$ cat config.mk
export PLATFORM = ihp-sg13g2
export DESIGN_NAME = key_start_ctrl
export DESIGN_NICKNAME = d
export VERILOG_FILES = /design/src/rtl/key_start_ctrl.sv
export SDC_FILE = /design/constraint.sdc
export NUM_CORES = 1
export LEC_CHECK = 0
export BUFFER_PORTS_ARGS = -buffer_cell sg13g2_buf_2
export CORE_ASPECT_RATIO = 1.25
export CORE_MARGIN = 20
export CORE_UTILIZATION = 45
export DETAILED_ROUTE_END_ITERATION = 8
export PLACE_DENSITY_LB_ADDON = 0.12
export RECOVER_POWER = 25
export SYNTH_ARGS = -nofsm -noshare
export SYNTH_HDL_FRONTEND = slang
export SYNTH_SLANG_ARGS = --single-unit
$ cat constraint.sdc
create_clock -name CLK -period 1.05 [get_ports CLK]
set_clock_uncertainty 0.05 [all_clocks]
set_input_delay 0.105 -clock CLK [delete_from_list [all_inputs] [get_ports CLK]]
set_output_delay 0.105 -clock CLK [all_outputs]
set_load 0.02 [all_outputs]
$ cat src/rtl/key_start_ctrl.sv
// Pushbutton-triggered start controller: synchronizes and debounces Key, then
// runs one Start/Done handshake per accepted press with a bounded wait for Done.
module key_start_ctrl #(
    parameter int unsigned DEBOUNCE_CYCLES = 16,
    parameter int unsigned TIMEOUT_CYCLES  = 1024
) (
    input  logic        CLK,
    input  logic        RST,
    input  logic        Key,
    input  logic [15:0] Sw,
    input  logic        Done,
    input  logic [15:0] ResultIn,
    output logic        Start,
    output logic [15:0] DataIn,
    output logic [15:0] Result,
    output logic        ResultValid,
    output logic        Busy,
    output logic        Timeout
);

    localparam int unsigned DATA_W = 16;
    localparam int unsigned DB_W   = $clog2(DEBOUNCE_CYCLES) + 1;
    localparam int unsigned TO_W   = $clog2(TIMEOUT_CYCLES) + 1;

    typedef enum logic [1:0] {
        S_IDLE,
        S_REQ,
        S_CAPTURE,
        S_DRAIN
    } state_t;

    logic              sync1_q, sync2_q;
    logic              db_level_q, db_level_d;
    logic [DB_W-1:0]   db_cnt_q, db_cnt_d;
    logic              press_q, press_d;

    state_t            state_q, state_d;
    logic [TO_W-1:0]   wait_q, wait_d;
    logic              start_q, start_d;
    logic              busy_q, busy_d;
    logic [DATA_W-1:0] data_q, data_d;
    logic [DATA_W-1:0] result_q, result_d;
    logic              rv_q, rv_d;
    logic              tmo_q, tmo_d;

    // Two-flop synchronizer; idles high because the key is active-low.
    always_ff @(posedge CLK) begin
        if (RST) begin
            sync1_q <= 1'b1;
            sync2_q <= 1'b1;
        end else begin
            sync1_q <= Key;
            sync2_q <= sync1_q;
        end
    end

    // Debouncer: level flips on the Nth consecutive differing sample; a press is its falling edge.
    always_comb begin
        db_level_d = db_level_q;
        db_cnt_d   = db_cnt_q;
        press_d    = 1'b0;
        if (sync2_q == db_level_q) begin
            db_cnt_d = '0;
        end else if (db_cnt_q == DB_W'(DEBOUNCE_CYCLES - 1)) begin
            db_level_d = sync2_q;
            db_cnt_d   = '0;
            press_d    = ~sync2_q;
        end else begin
            db_cnt_d = db_cnt_q + DB_W'(1);
        end
    end

    always_ff @(posedge CLK) begin
        if (RST) begin
            db_level_q <= 1'b1;
            db_cnt_q   <= '0;
            press_q    <= 1'b0;
        end else begin
            db_level_q <= db_level_d;
            db_cnt_q   <= db_cnt_d;
            press_q    <= press_d;
        end
    end

    // Handshake FSM; Done on the final wait cycle wins over the timeout.
    always_comb begin
        state_d  = state_q;
        wait_d   = wait_q;
        data_d   = data_q;
        result_d = result_q;
        rv_d     = rv_q;
        tmo_d    = tmo_q;
        case (state_q)
            S_IDLE: begin
                if (press_q) begin
                    data_d  = Sw;
                    tmo_d   = 1'b0;
                    rv_d    = 1'b0;
                    wait_d  = '0;
                    state_d = S_REQ;
                end
            end
            S_REQ: begin
                if (Done) begin
                    state_d = S_CAPTURE;
                end else if (wait_q == TO_W'(TIMEOUT_CYCLES - 1)) begin
                    tmo_d   = 1'b1;
                    state_d = S_IDLE;
                end else begin
                    wait_d = wait_q + TO_W'(1);
                end
            end
            S_CAPTURE: begin
                result_d = ResultIn;
                rv_d     = 1'b1;
                state_d  = S_DRAIN;
            end
            S_DRAIN: begin
                if (!Done) begin
                    state_d = S_IDLE;
                end
            end
            default: state_d = S_IDLE;
        endcase
        start_d = (state_d == S_REQ) || (state_d == S_CAPTURE);
        busy_d  = (state_d != S_IDLE);
    end

    always_ff @(posedge CLK) begin
        if (RST) begin
            state_q  <= S_IDLE;
            wait_q   <= '0;
            start_q  <= 1'b0;
            busy_q   <= 1'b0;
            data_q   <= '0;
            result_q <= '0;
            rv_q     <= 1'b0;
            tmo_q    <= 1'b0;
        end else begin
            state_q  <= state_d;
            wait_q   <= wait_d;
            start_q  <= start_d;
            busy_q   <= busy_d;
            data_q   <= data_d;
            result_q <= result_d;
            rv_q     <= rv_d;
            tmo_q    <= tmo_d;
        end
    end

    assign Start       = start_q;
    assign Busy        = busy_q;
    assign DataIn      = data_q;
    assign Result      = result_q;
    assign ResultValid = rv_q;
    assign Timeout     = tmo_q;

endmodule
==> key figures, run 1 <==
Clock tree
  • Clock tree buffer depth: 2
  • CTS Sinks: 58
  • Clk root buf: buf_4
  • Worst-Skew Late Latency: 330 ps
  • Htree depth: 4
  • CTS tree: done
  • CTS buffer count: 17
  • Clock transition at path regs: 30 ps

Place
  • Post-DP HPWL: 7.36 mm
  • Area post-placement: 6050 sq um
  • GP Congestion: 0.540
  • Placed insts: 431
  • IO Port Bufs: 71

GRT
  • GRT Util Overall: 7.13%
  • Largest net degree at the start of global routing: 17
  • Vias in the first global route: 2533
  • Initial antenna violation count: 0
  • Grt total ovfl: 0
  • First-pass GRT wire length: 15.8 mm

Final layout
  • Final net count: 528
  • Commonest non-fill, non-tap cells in the layout: 73 x nand2_1, 71 x buf_2, 58 x tiehi, 56 x dfrbpq_1, 46 x a21oi_1
  • Most common cell after layout, fill and taps aside: nand2_1
  • Share of layout cells above drive strength 1: 20.4%
  • Antenna Cells: 0
  • Non-Filler Instances: 496
  • Final Cell Area: 7090 sq um
  • Synth-to-layout area growth: 50.4%

Synth
  • Cell taking the most area after synthesis: dfrbpq_1
  • #FFs+latches synth: 58
  • Synth Warn #: 1
  • Number of distinct library cells after synthesis: 28
  • Mapped Cells: 274
  • Sequential area share after synthesis: 60.3%
  • Most area-consuming cells after synthesis: dfrbpq_1 60%, nand2_1 11%, a21oi_1 8.9%
  • Ys flop type: dfrbpq_1
  • Mean Syn Cell Area: 17.2 sq um
  • Post-synth design cell area: 4710 sq um
  • Synth top area share: 60.3%

STA
  • Slew Viols, Final: 0
  • TNS Setup: -121 ps
  • Final worst slack: -37.0 ps
  • Clock period minus worst slack: 1090 ps
  • Hold Vio Cnt, Final: 0
  • Final Cycle Share: 104%
  • RSZ-0062 raised after global routing: yes
  • Actual slew at the worst max-slew pin: 190 ps
  • Relative slew slack: 92.4%
  • F_max: 920 MHz
  • # setup viols final: 8
  • Max-fanout violation count: 1

Pwr
  • P_leak: 229 nW
  • VDD IR-drop max: 6.88 mV
  • Total power per unit cell area: 703 nW/um^2

Routing
  • Metal4 wire length: 105 um
  • Residual DRC count: 0
  • First-pass iteration count of the detailed router: 4
  • Routed wl Metal3: 3.82 mm
  • Metal2 WL: 6.13 mm
  • Drt wl/cell: 20.3 um
  • Remaining antenna violation count after routing: 0
  • DR vias: 2425
  • Via-per-instance ratio: 4.89
  • Post-Route WL: 10.1 mm
  • Initial drt markers: 114

Setup path
  • CP Capture Type: flop
  • Arrival time at the worst endpoint: 1240 ps
  • Critical path peak fanout: 5
  • Worst EP required: 1200 ps
  • Reg2Reg Depth: 6
  • WS Path Type: reg2reg
  • Crit start category: flop

Floorplan
  • Core ar.: 10000 sq um
  • Die footprint: 20300 sq um
  • Die width: 132 um
  • Num rows: 29
  • Starting density of the core: 47.2%
  • I/O pins: 72
  • Die Ht: 154 um
  • Tap cells: 0

Worst hold path
  • Min-Delay Path Depth: 4
  • Hold Path Class: in2reg

Flow run
  • Max-cap violation count: 0

Run status
  • Status: complete, but fails checks
  • Failing checks: max-fanout violations, negative setup slack
## kinds of logic (layout without fill, tap and decap cells)
| group | after synthesis | after routing | synth area share [%] |
|---|---|---|---|
| buffers and inverters | 19 | 184 | 3.04 |
| and+or+nand+nor | 131 | 131 | 23.1 |
| AOI/OAI and AO/OA | 59 | 59 | 11.5 |
| other | 1 | 58 | 0.154 |
| DFF | 58 | 58 | 60.3 |
| xor gates and xnor gates | 5 | 5 | 1.54 |
| muxes | 1 | 1 | 0.385 |
## timing repair
item                                    4_1_cts  5_1_grt
pin swaps                                     9        4
endpoints found under the hold margin        36        0
endpoints found under the setup margin       11       28
setup buffers                                 3        4
gates resized for setup                       2        6
hold buffers                                 35        0
## synthesized netlist by cell type (3+ instances only)
library cell,count
nand2_1,74
dfrbpq_1,58
a21oi_1,46
nor2_1,13
buf_1,10
o21ai_1,10
inv_1,7
nand2b_1,6
nor3_1,6
or2_1,6
nand3_1,5
nand3b_1,4
nand4_1,3
or4_1,3
xor2_1,3
## critical path, stage by stage (launching register included)
cell	delay (ps)
dfrbpq_1	190
nand3_1	100
or4_1	240
a21oi_2	110
buf_2	120
o21ai_1	80
a21oi_1	80
## final timing paths
check,slack [ps],start,end
worst max register to register,-40,wait_q[5],wait_q[9]
worst min-delay path,20,RST,wait_q[1]
worst min register to register,230,db_cnt_q[4],press_q
worst max-delay path,-40,wait_q[5],wait_q[9]
## metrics by stage
stage          hold WS [ps]  setup WS [ps]  power, mW  utilization [%]
2_1_floorplan           160          -1.77       3.05                -
3_3_place_gp            220         -0.988       3.12             60.5
3_5_place_dp            224          -41.3       3.12             60.5
4_1_cts                14.8          -47.1       5.01             70.7
5_1_grt                27.6           -118       5.13             70.9
6_report               23.7          -37.0       4.98             70.9
## flip-flops by register name, summed over array words and instances, names as in the netlist, 2 cells and up
signal	count
Result	16
DataIn	16
state_q	2
db_cnt_q	5
wait_q	11
## area by class of cell
cell class | instances | area (sq um)
Fill cell | 468 | 2910
Sequential cell | 58 | 2840
Multi-Input combinational cell | 196 | 1730
Timing Repair Buffer | 154 | 1630
Tie cell | 58 | 421
Clock buffer | 17 | 392
Inverter | 7 | 38.1
Clock inverter | 6 | 32.7
## layer usage
metal	global-route usage, %	part of all wire (%)
Metal2	19.9	61
Metal3	9.99	38
Metal4	0	1.0
Metal5	0	0
## where the power goes
| part | internal [mW] | switching (mW) |
|---|---|---|
| Clock | 1.16 | 0.647 |
| Sequential | 2.98 | 0.00182 |
| Combinational | 0.119 | 0.0719 |
Power figures use the tool's default switching activity.
==> inputs of run 2 (changes only) <==
- CAP_MARGIN: unset -> 15
- CORE_ASPECT_RATIO: 1.25 -> unset
==> run 2 against run 1 <==
Hold slack improved by 14 ps. Fmax grew 3.1%. Largest cell class unchanged. The run still ends with max-fanout violations, negative setup slack unresolved. Critical endpoint is now wait_q[2]. Core utilization increased by 1.0 points. Power increased by 2.2%.
==> key figures, run 2 (synthesized netlist as in run 1, its figures left out) <==
Routing
  • Remaining antenna violation count after routing: 0 (unchanged)
  • Drt wl/cell: 19.8 um (was 20.3 um)
  • Routed wl Metal3: 4.10 mm (was 3.82 mm)
  • Residual DRC count: 0 (unchanged)
  • Metal4 wire length: 235 um (was 105 um)
  • Metal2 WL: 5.68 mm (was 6.13 mm)
  • Initial drt markers: 107 (was 114)
  • Via-per-instance ratio: 4.95 (was 4.89)
  • First-pass iteration count of the detailed router: 4 (unchanged)
  • DR vias: 2509 (was 2425)
  • Post-Route WL: 10.0 mm (was 10.1 mm)

Worst hold path
  • Min-Delay Path Depth: 3 (was 4)
  • Hold EP: DataIn[13] (was wait_q[1])
  • Hold Path Class: in2reg (unchanged)
  • Hold_sp: RST (unchanged)

GRT
  • First-pass GRT wire length: 15.4 mm (was 15.8 mm)
  • Grt total ovfl: 0 (unchanged)
  • Largest net degree at the start of global routing: 17 (unchanged)
  • GRT Util Overall: 7.00% (was 7.13%)
  • Initial antenna violation count: 0 (unchanged)
  • Vias in the first global route: 2446 (was 2533)

Pwr
  • Total power: 5.09 mW (was 4.98 mW)
  • Net Sw Frac: 14.4% (was 14.5%)
  • Combinational fraction of design power: 3.8% (about the same)
  • Internal: 4.36 mW (was 4.26 mW)
  • VDD IR-drop max: 8.66 mV (was 6.88 mV)
  • P_leak: 223 nW (was 229 nW)
  • Total power per unit cell area: 708 nW/um^2 (was 703 nW/um^2)
  • Clock group share of total power: 37.6% (was 36.3%)
  • P_sw: 0.732 mW (was 0.721 mW)
  • Sequential share of power: 58.6% (was 59.9%)

Final layout
  • Commonest non-fill, non-tap cells in the layout: 73 x nand2_1, 69 x buf_2, 58 x tiehi, 55 x dfrbpq_1, 55 x buf_1 (was 73 x nand2_1, 71 x buf_2, 58 x tiehi, 56 x dfrbpq_1, 46 x a21oi_1)
  • Most common cell after layout, fill and taps aside: nand2_1 (unchanged)
  • Final Cell Area: 7200 sq um (was 7090 sq um)
  • Final net count: 530 (was 528)
  • Antenna Cells: 0 (unchanged)
  • Filler instances: 473 (was 468)
  • Share of layout cells above drive strength 1: 19.9% (was 20.4%)
  • Non-Filler Instances: 507 (was 496)
  • Synth-to-layout area growth: 52.7% (was 50.4%)

Run status
  • Status: complete, but fails checks (unchanged)
  • Failing checks: max-fanout violations, negative setup slack (unchanged)

Clock tree
  • Clock transition at path regs: 30 ps (about the same)
  • Clk root buf: buf_4 (unchanged)
  • Clock tree buffer depth: 2 (unchanged)
  • Htree depth: 4 (unchanged)
  • CTS Sinks: 58 (unchanged)
  • CTS tree: done (unchanged)
  • CTS buffer count: 17 (unchanged)
  • Worst-Skew Late Latency: 320 ps (was 330 ps)

STA
  • F_max: 949 MHz (was 920 MHz)
  • TNS Setup: -3.99 ps (was -121 ps)
  • RSZ-0062 raised after global routing: yes (unchanged)
  • Actual slew at the worst max-slew pin: 186 ps (was 190 ps)
  • Final Cycle Share: 100% (was 104%)
  • Relative slew slack: 92.6% (was 92.4%)
  • Max-fanout violation count: 1 (unchanged)
  • Slew Viols, Final: 0 (unchanged)
  • Clock period minus worst slack: 1050 ps (was 1090 ps)
  • Hold Vio Cnt, Final: 0 (unchanged)
  • # setup viols final: 2 (was 8)
  • Hold Slack: 37.3 ps (was 23.7 ps)
  • Final worst slack: -3.85 ps (was -37.0 ps)

Setup path
  • Worst setup startpoint: wait_q[10] (was wait_q[5])
  • Crit start category: flop (unchanged)
  • Worst EP required: 1190 ps (was 1200 ps)
  • WS Path Type: reg2reg (unchanged)
  • R2R Path Start: wait_q[10] (was wait_q[5])
  • CP Capture Type: flop (unchanged)
  • Arrival time at the worst endpoint: 1200 ps (was 1240 ps)
  • Reg2Reg Depth: 6 (unchanged)
  • Critical path peak fanout: 8 (was 5)
  • R2R setup slack: -4 ps (was -40 ps)
  • Worst r2r dst: wait_q[2] (was wait_q[9])

Place
  • Area post-placement: 6060 sq um (was 6050 sq um)
  • Placed insts: 434 (was 431)
  • GP Congestion: 0.456 (was 0.540)
  • Post-DP HPWL: 7.21 mm (was 7.36 mm)
  • IO Port Bufs: 71 (unchanged)

Floorplan
  • Tap cells: 0 (unchanged)
  • Num rows: 26 (was 29)
  • Starting density of the core: 47.1% (was 47.2%)
  • I/O pins: 72 (unchanged)
  • Die width: 142 um (was 132 um)
  • Core ar.: 10000 sq um (about the same)
  • Die footprint: 20300 sq um (about the same)
  • Die Ht: 142 um (was 154 um)

Flow run
  • Max-cap violation count: 0 (unchanged)
## run 2: power groups by stage
stage	combinational (mW)	clock [mW]	sequential, mW
5_1_grt	0.210	2.05	2.98
6_report	0.193	1.92	2.98
2_1_floorplan	0.0422	0	3.01
4_1_cts	0.187	1.96	2.98
3_5_place_dp	0.103	0	3.01
3_3_place_gp	0.102	0	3.01
## run 2: per-stage QoR
step	utilization [%]	setup WS [ps]
3_3_place_gp	60.6	1.43
2_1_floorplan	-	-1.77
3_5_place_dp	60.6	-23.1
4_1_cts	71.7	-26.5
6_report	72.0	-3.85
5_1_grt	72.0	-84.1
## run 2: metal layers
metal,part of all wire [%],vias up,GRT usage [%]
Metal5,0,-,0
Metal3,41,49,10.1
Metal1,-,1358,-
Metal4,2.3,0,0.0936
Metal2,57,1102,18.9
## run 2: area by class of cell
class                           instances  area [sq um]  share of cell area (%)
Timing Repair Buffer                  156          1660                    23.0
Sequential cell                        58          2850                    39.6
Inverter                                7          38.1                   0.530
Tie cell                               58           421                    5.85
Multi-Input combinational cell        196          1740                    24.2
Clock buffer                           26           457                    6.35
Clock inverter                          6          32.7                   0.454
## run 2: how the worst max path moves through the flow
stage / to / cells after the start
after floorplan: wait_q[7] / 6
after global placement: wait_q[0] / 6
after detailed placement: Busy / 6
after CTS: wait_q[2] / 6
after global routing: wait_q[2] / 6
final: wait_q[2] / 6
## run 2: timing repair
| action | CTS | global route |
|---|---|---|
| pin swaps | 11 | 8 |
| hold buffers | 37 | 0 |
| endpoints found under the setup margin | 9 | 43 |
| gates resized for setup | 1 | 11 |
| hold endpoints to repair | 40 | 0 |
| setup buffers | 2 | 2 |
| gates cloned | 0 | 0 |
## run 2: critical path: stages (launching register included)
cell and delay [ps]:
dfrbpq_1 170, nand3b_1 120, or4_1 220, a21oi_2 110
buf_8 110, o21ai_1 60, a21oi_1 90
==> inputs of run 3 (changes only) <==
- ABC_AREA: unset -> 1
==> run 3 against run 2 <==
The flow still finishes with violations (max-fanout violations, negative setup slack). Global-route usage rose by 0.12 points. Die area rose by 1.6%. Fmax fell by 21%. Largest cell class unchanged.
==> key figures, run 3 <==
Final layout
  • Share of layout cells above drive strength 1: 21.2% (was 19.9%)
  • Commonest non-fill, non-tap cells in the layout: 62 x buf_1, 62 x buf_2, 61 x inv_1, 58 x tiehi, 56 x dfrbpq_1 (was 73 x nand2_1, 69 x buf_2, 58 x tiehi, 55 x dfrbpq_1, 55 x buf_1)
  • Antenna Cells: 0 (unchanged)
  • Final Cell Area: 7320 sq um (was 7200 sq um)
  • Final net count: 562 (was 530)
  • Filler instances: 478 (was 473)
  • Synth-to-layout area growth: 52.0% (was 52.7%)

Place
  • Worst slack, placed: -186 ps (was -23.1 ps)
  • GP Congestion: 0.517 (was 0.456)
  • Post-DP HPWL: 7.21 mm (about the same)
  • IO Port Bufs: 71 (unchanged)
  • Area post-placement: 6130 sq um (was 6060 sq um)

Synth
  • Ys flop type: dfrbpq_1 (unchanged)
  • Mean Syn Cell Area: 15.7 sq um (was 17.2 sq um)
  • Post-synth design cell area: 4820 sq um (was 4710 sq um)
  • Synth top area share: 59.0% (was 60.3%)
  • Synth Warn #: 1 (unchanged)
  • Mapped Cells: 306 (was 274)
  • Number of distinct library cells after synthesis: 19 (was 28)
  • Most area-consuming cells after synthesis: dfrbpq_1 59%, a21oi_1 8.1%, o21ai_1 7.0% (was dfrbpq_1 60%, nand2_1 11%, a21oi_1 8.9%)
  • #FFs+latches synth: 58 (unchanged)
  • Cell taking the most area after synthesis: dfrbpq_1 (unchanged)
  • Most numerous cell in the Yosys netlist: dfrbpq_1 (was nand2_1)
  • Sequential area share after synthesis: 59.0% (was 60.3%)
  • Synth top cells by count: 58 x dfrbpq_1, 57 x inv_1, 43 x a21oi_1 (was 74 x nand2_1, 58 x dfrbpq_1, 46 x a21oi_1)

Setup path
  • CP Cell Sequence: nand2_2, nor3_2, nand4_1, nor3_2, nand3_1, nand2_2, nand2_2, buf_4, nand2_1, nor2b_2 (was nand3b_1, or4_1, a21oi_2, buf_8, o21ai_1, a21oi_1)
  • Crit start category: flop (unchanged)
  • Slowest stage delay, CP: 190 ps (was 220 ps)
  • WS Path Type: reg2reg (unchanged)
  • Delay-heaviest family, CP: simple AND/OR/NAND/NOR gates (unchanged)
  • Arrival time at the worst endpoint: 1500 ps (was 1200 ps)
  • Crit-path most repeated cell: nand2_2
  • Critical path peak fanout: 4 (was 8)
  • Worst setup startpoint: wait_q[1] (was wait_q[10])
  • CP Capture Type: flop (unchanged)
  • Worst EP required: 1210 ps (was 1190 ps)
  • R2R Path Start: wait_q[1] (was wait_q[10])
  • CP bufs+invs: 1 (unchanged)
  • CP max stage cell: dfrbpq_2 (was or4_1)

Floorplan
  • Die Ht: 143 um (was 142 um)
  • I/O pins: 72 (unchanged)
  • Tap cells: 0 (unchanged)
  • Num rows: 26 (unchanged)
  • Die footprint: 20600 sq um (was 20300 sq um)
  • Core ar.: 10100 sq um (was 10000 sq um)
  • Die width: 143 um (was 142 um)
  • Starting density of the core: 47.5% (was 47.1%)

Clock tree
  • CTS tree: done (unchanged)
  • CTS buffer count: 17 (unchanged)
  • Clk root buf: buf_4 (unchanged)
  • Worst-Skew Late Latency: 330 ps (was 320 ps)
  • Clock transition at path regs: 30 ps (about the same)
  • Clock tree buffer depth: 2 (unchanged)
  • Htree depth: 4 (unchanged)
  • CTS Sinks: 58 (unchanged)

GRT
  • Grt total ovfl: 0 (unchanged)
  • First-pass GRT wire length: 16.0 mm (was 15.4 mm)
  • GRT Util Overall: 7.12% (was 7.00%)
  • Initial antenna violation count: 0 (unchanged)
  • Largest net degree at the start of global routing: 17 (unchanged)
  • Vias in the first global route: 2652 (was 2446)

Worst hold path
  • Hold Path Class: reg2reg (was in2reg)
  • Hold_sp: sync1_q (was RST)

STA
  • TNS Setup: -3810 ps (was -3.99 ps)
  • Clock period minus worst slack: 1340 ps (was 1050 ps)
  • Hold Vio Cnt, Final: 0 (unchanged)
  • Hold Slack: 232 ps (was 37.3 ps)
  • Actual slew at the worst max-slew pin: 201 ps (was 186 ps)
  • RSZ-0062 raised after global routing: yes (unchanged)
  • Max-fanout violation count: 1 (unchanged)
  • Final worst slack: -289 ps (was -3.85 ps)
  • Relative slew slack: 92.0% (was 92.6%)
  • Slew Viols, Final: 0 (unchanged)
  • # setup viols final: 15 (was 2)
  • F_max: 747 MHz (was 949 MHz)
  • Final Cycle Share: 128% (was 100%)

Routing
  • Residual DRC count: 0 (unchanged)
  • Post-Route WL: 10.3 mm (was 10.0 mm)
  • Initial drt markers: 105 (was 107)
  • DR vias: 2564 (was 2509)
  • Via-per-instance ratio: 4.76 (was 4.95)
  • Drt wl/cell: 19.0 um (was 19.8 um)
  • First-pass iteration count of the detailed router: 4 (unchanged)
  • Remaining antenna violation count after routing: 0 (unchanged)

Pwr
  • Total power per unit cell area: 698 nW/um^2 (was 708 nW/um^2)
  • VDD IR-drop max: 8.65 mV (was 8.66 mV)
  • P_leak: 228 nW (was 223 nW)
  • Total power: 5.11 mW (was 5.09 mW)

Run status
  • Status: complete, but fails checks (unchanged)
  • Failing checks: max-fanout violations, negative setup slack (unchanged)

Flow run
  • Max-cap violation count: 0 (unchanged)
[run 3: changes by cell type after synthesis, moves of 4 or more]
| cell | change |
|---|---|
| nor2b_2 | +6 |
| or2_1 | -6 |
| inv_1 | +50 |
| o21ai_1 | +27 |
| nand3_1 | +11 |
| nand3b_1 | -4 |
| nor2_1 | +7 |
| nand2_1 | -43 |
[run 3: final timing paths]
path               endpoint  slack [ps]  cells after the start
setup / recovery  wait_q[9]        -290                     10
hold / removal      sync2_q         230                      1
setup reg to reg  wait_q[9]        -290                     10
hold reg to reg     sync2_q         230                      1
[run 3: cells by family (layout without fill, tap and decap cells)]
family	count (synthesis)	count (layout)	synth area share, %
AO/OA/AOI/OAI	80	80	15.1
XOR/XNOR	1	1	0.301
buffers and inverters	71	247	8.55
flip-flops	58	58	59.0
other	1	58	0.151
AND/OR/NAND/NOR	95	95	17.0
[run 3: power by group]
part	switching, mW	internal, mW	total [mW]
combinational	0.0845	0.122	0.206
sequential	0.00212	2.98	2.99
clock	0.662	1.26	1.92
[run 3: layout make-up]
type	count	area (sq um)	area share (%)
clock buffer	26	457	6.24
clock inverter	6	32.7	0.446
inverter	58	321	4.39
multi-input combinational	176	1610	22.0
sequential	58	2840	38.9
tie	58	421	5.75
timing repair buffer	157	1640	22.4
[run 3: timing repair]
item,4_1_cts,5_1_grt
pin swaps,2,6
endpoints found under the setup margin,28,34
resized for setup,5,17
setup buffers,4,6
endpoints found under the hold margin,36,0
hold buffers,35,0
[run 3: metrics by stage]
stage,instances,utilization [%]
CTS,533,71.3
floorplan,363,-
detailed placement,463,60.5
global route,539,72.2
global placement,463,60.5
finish,539,72.2
[run 3: layer usage]
| metal | vias up | wire length (um) | track usage, % |
|---|---|---|---|
| Metal1 | 1420 | - | - |
| Metal2 | 1097 | 5750 | 18.6 |
| Metal3 | 47 | 4230 | 10.8 |
| Metal4 | 0 | 268 | 0.0230 |
| Metal5 | - | 0 | 0 |
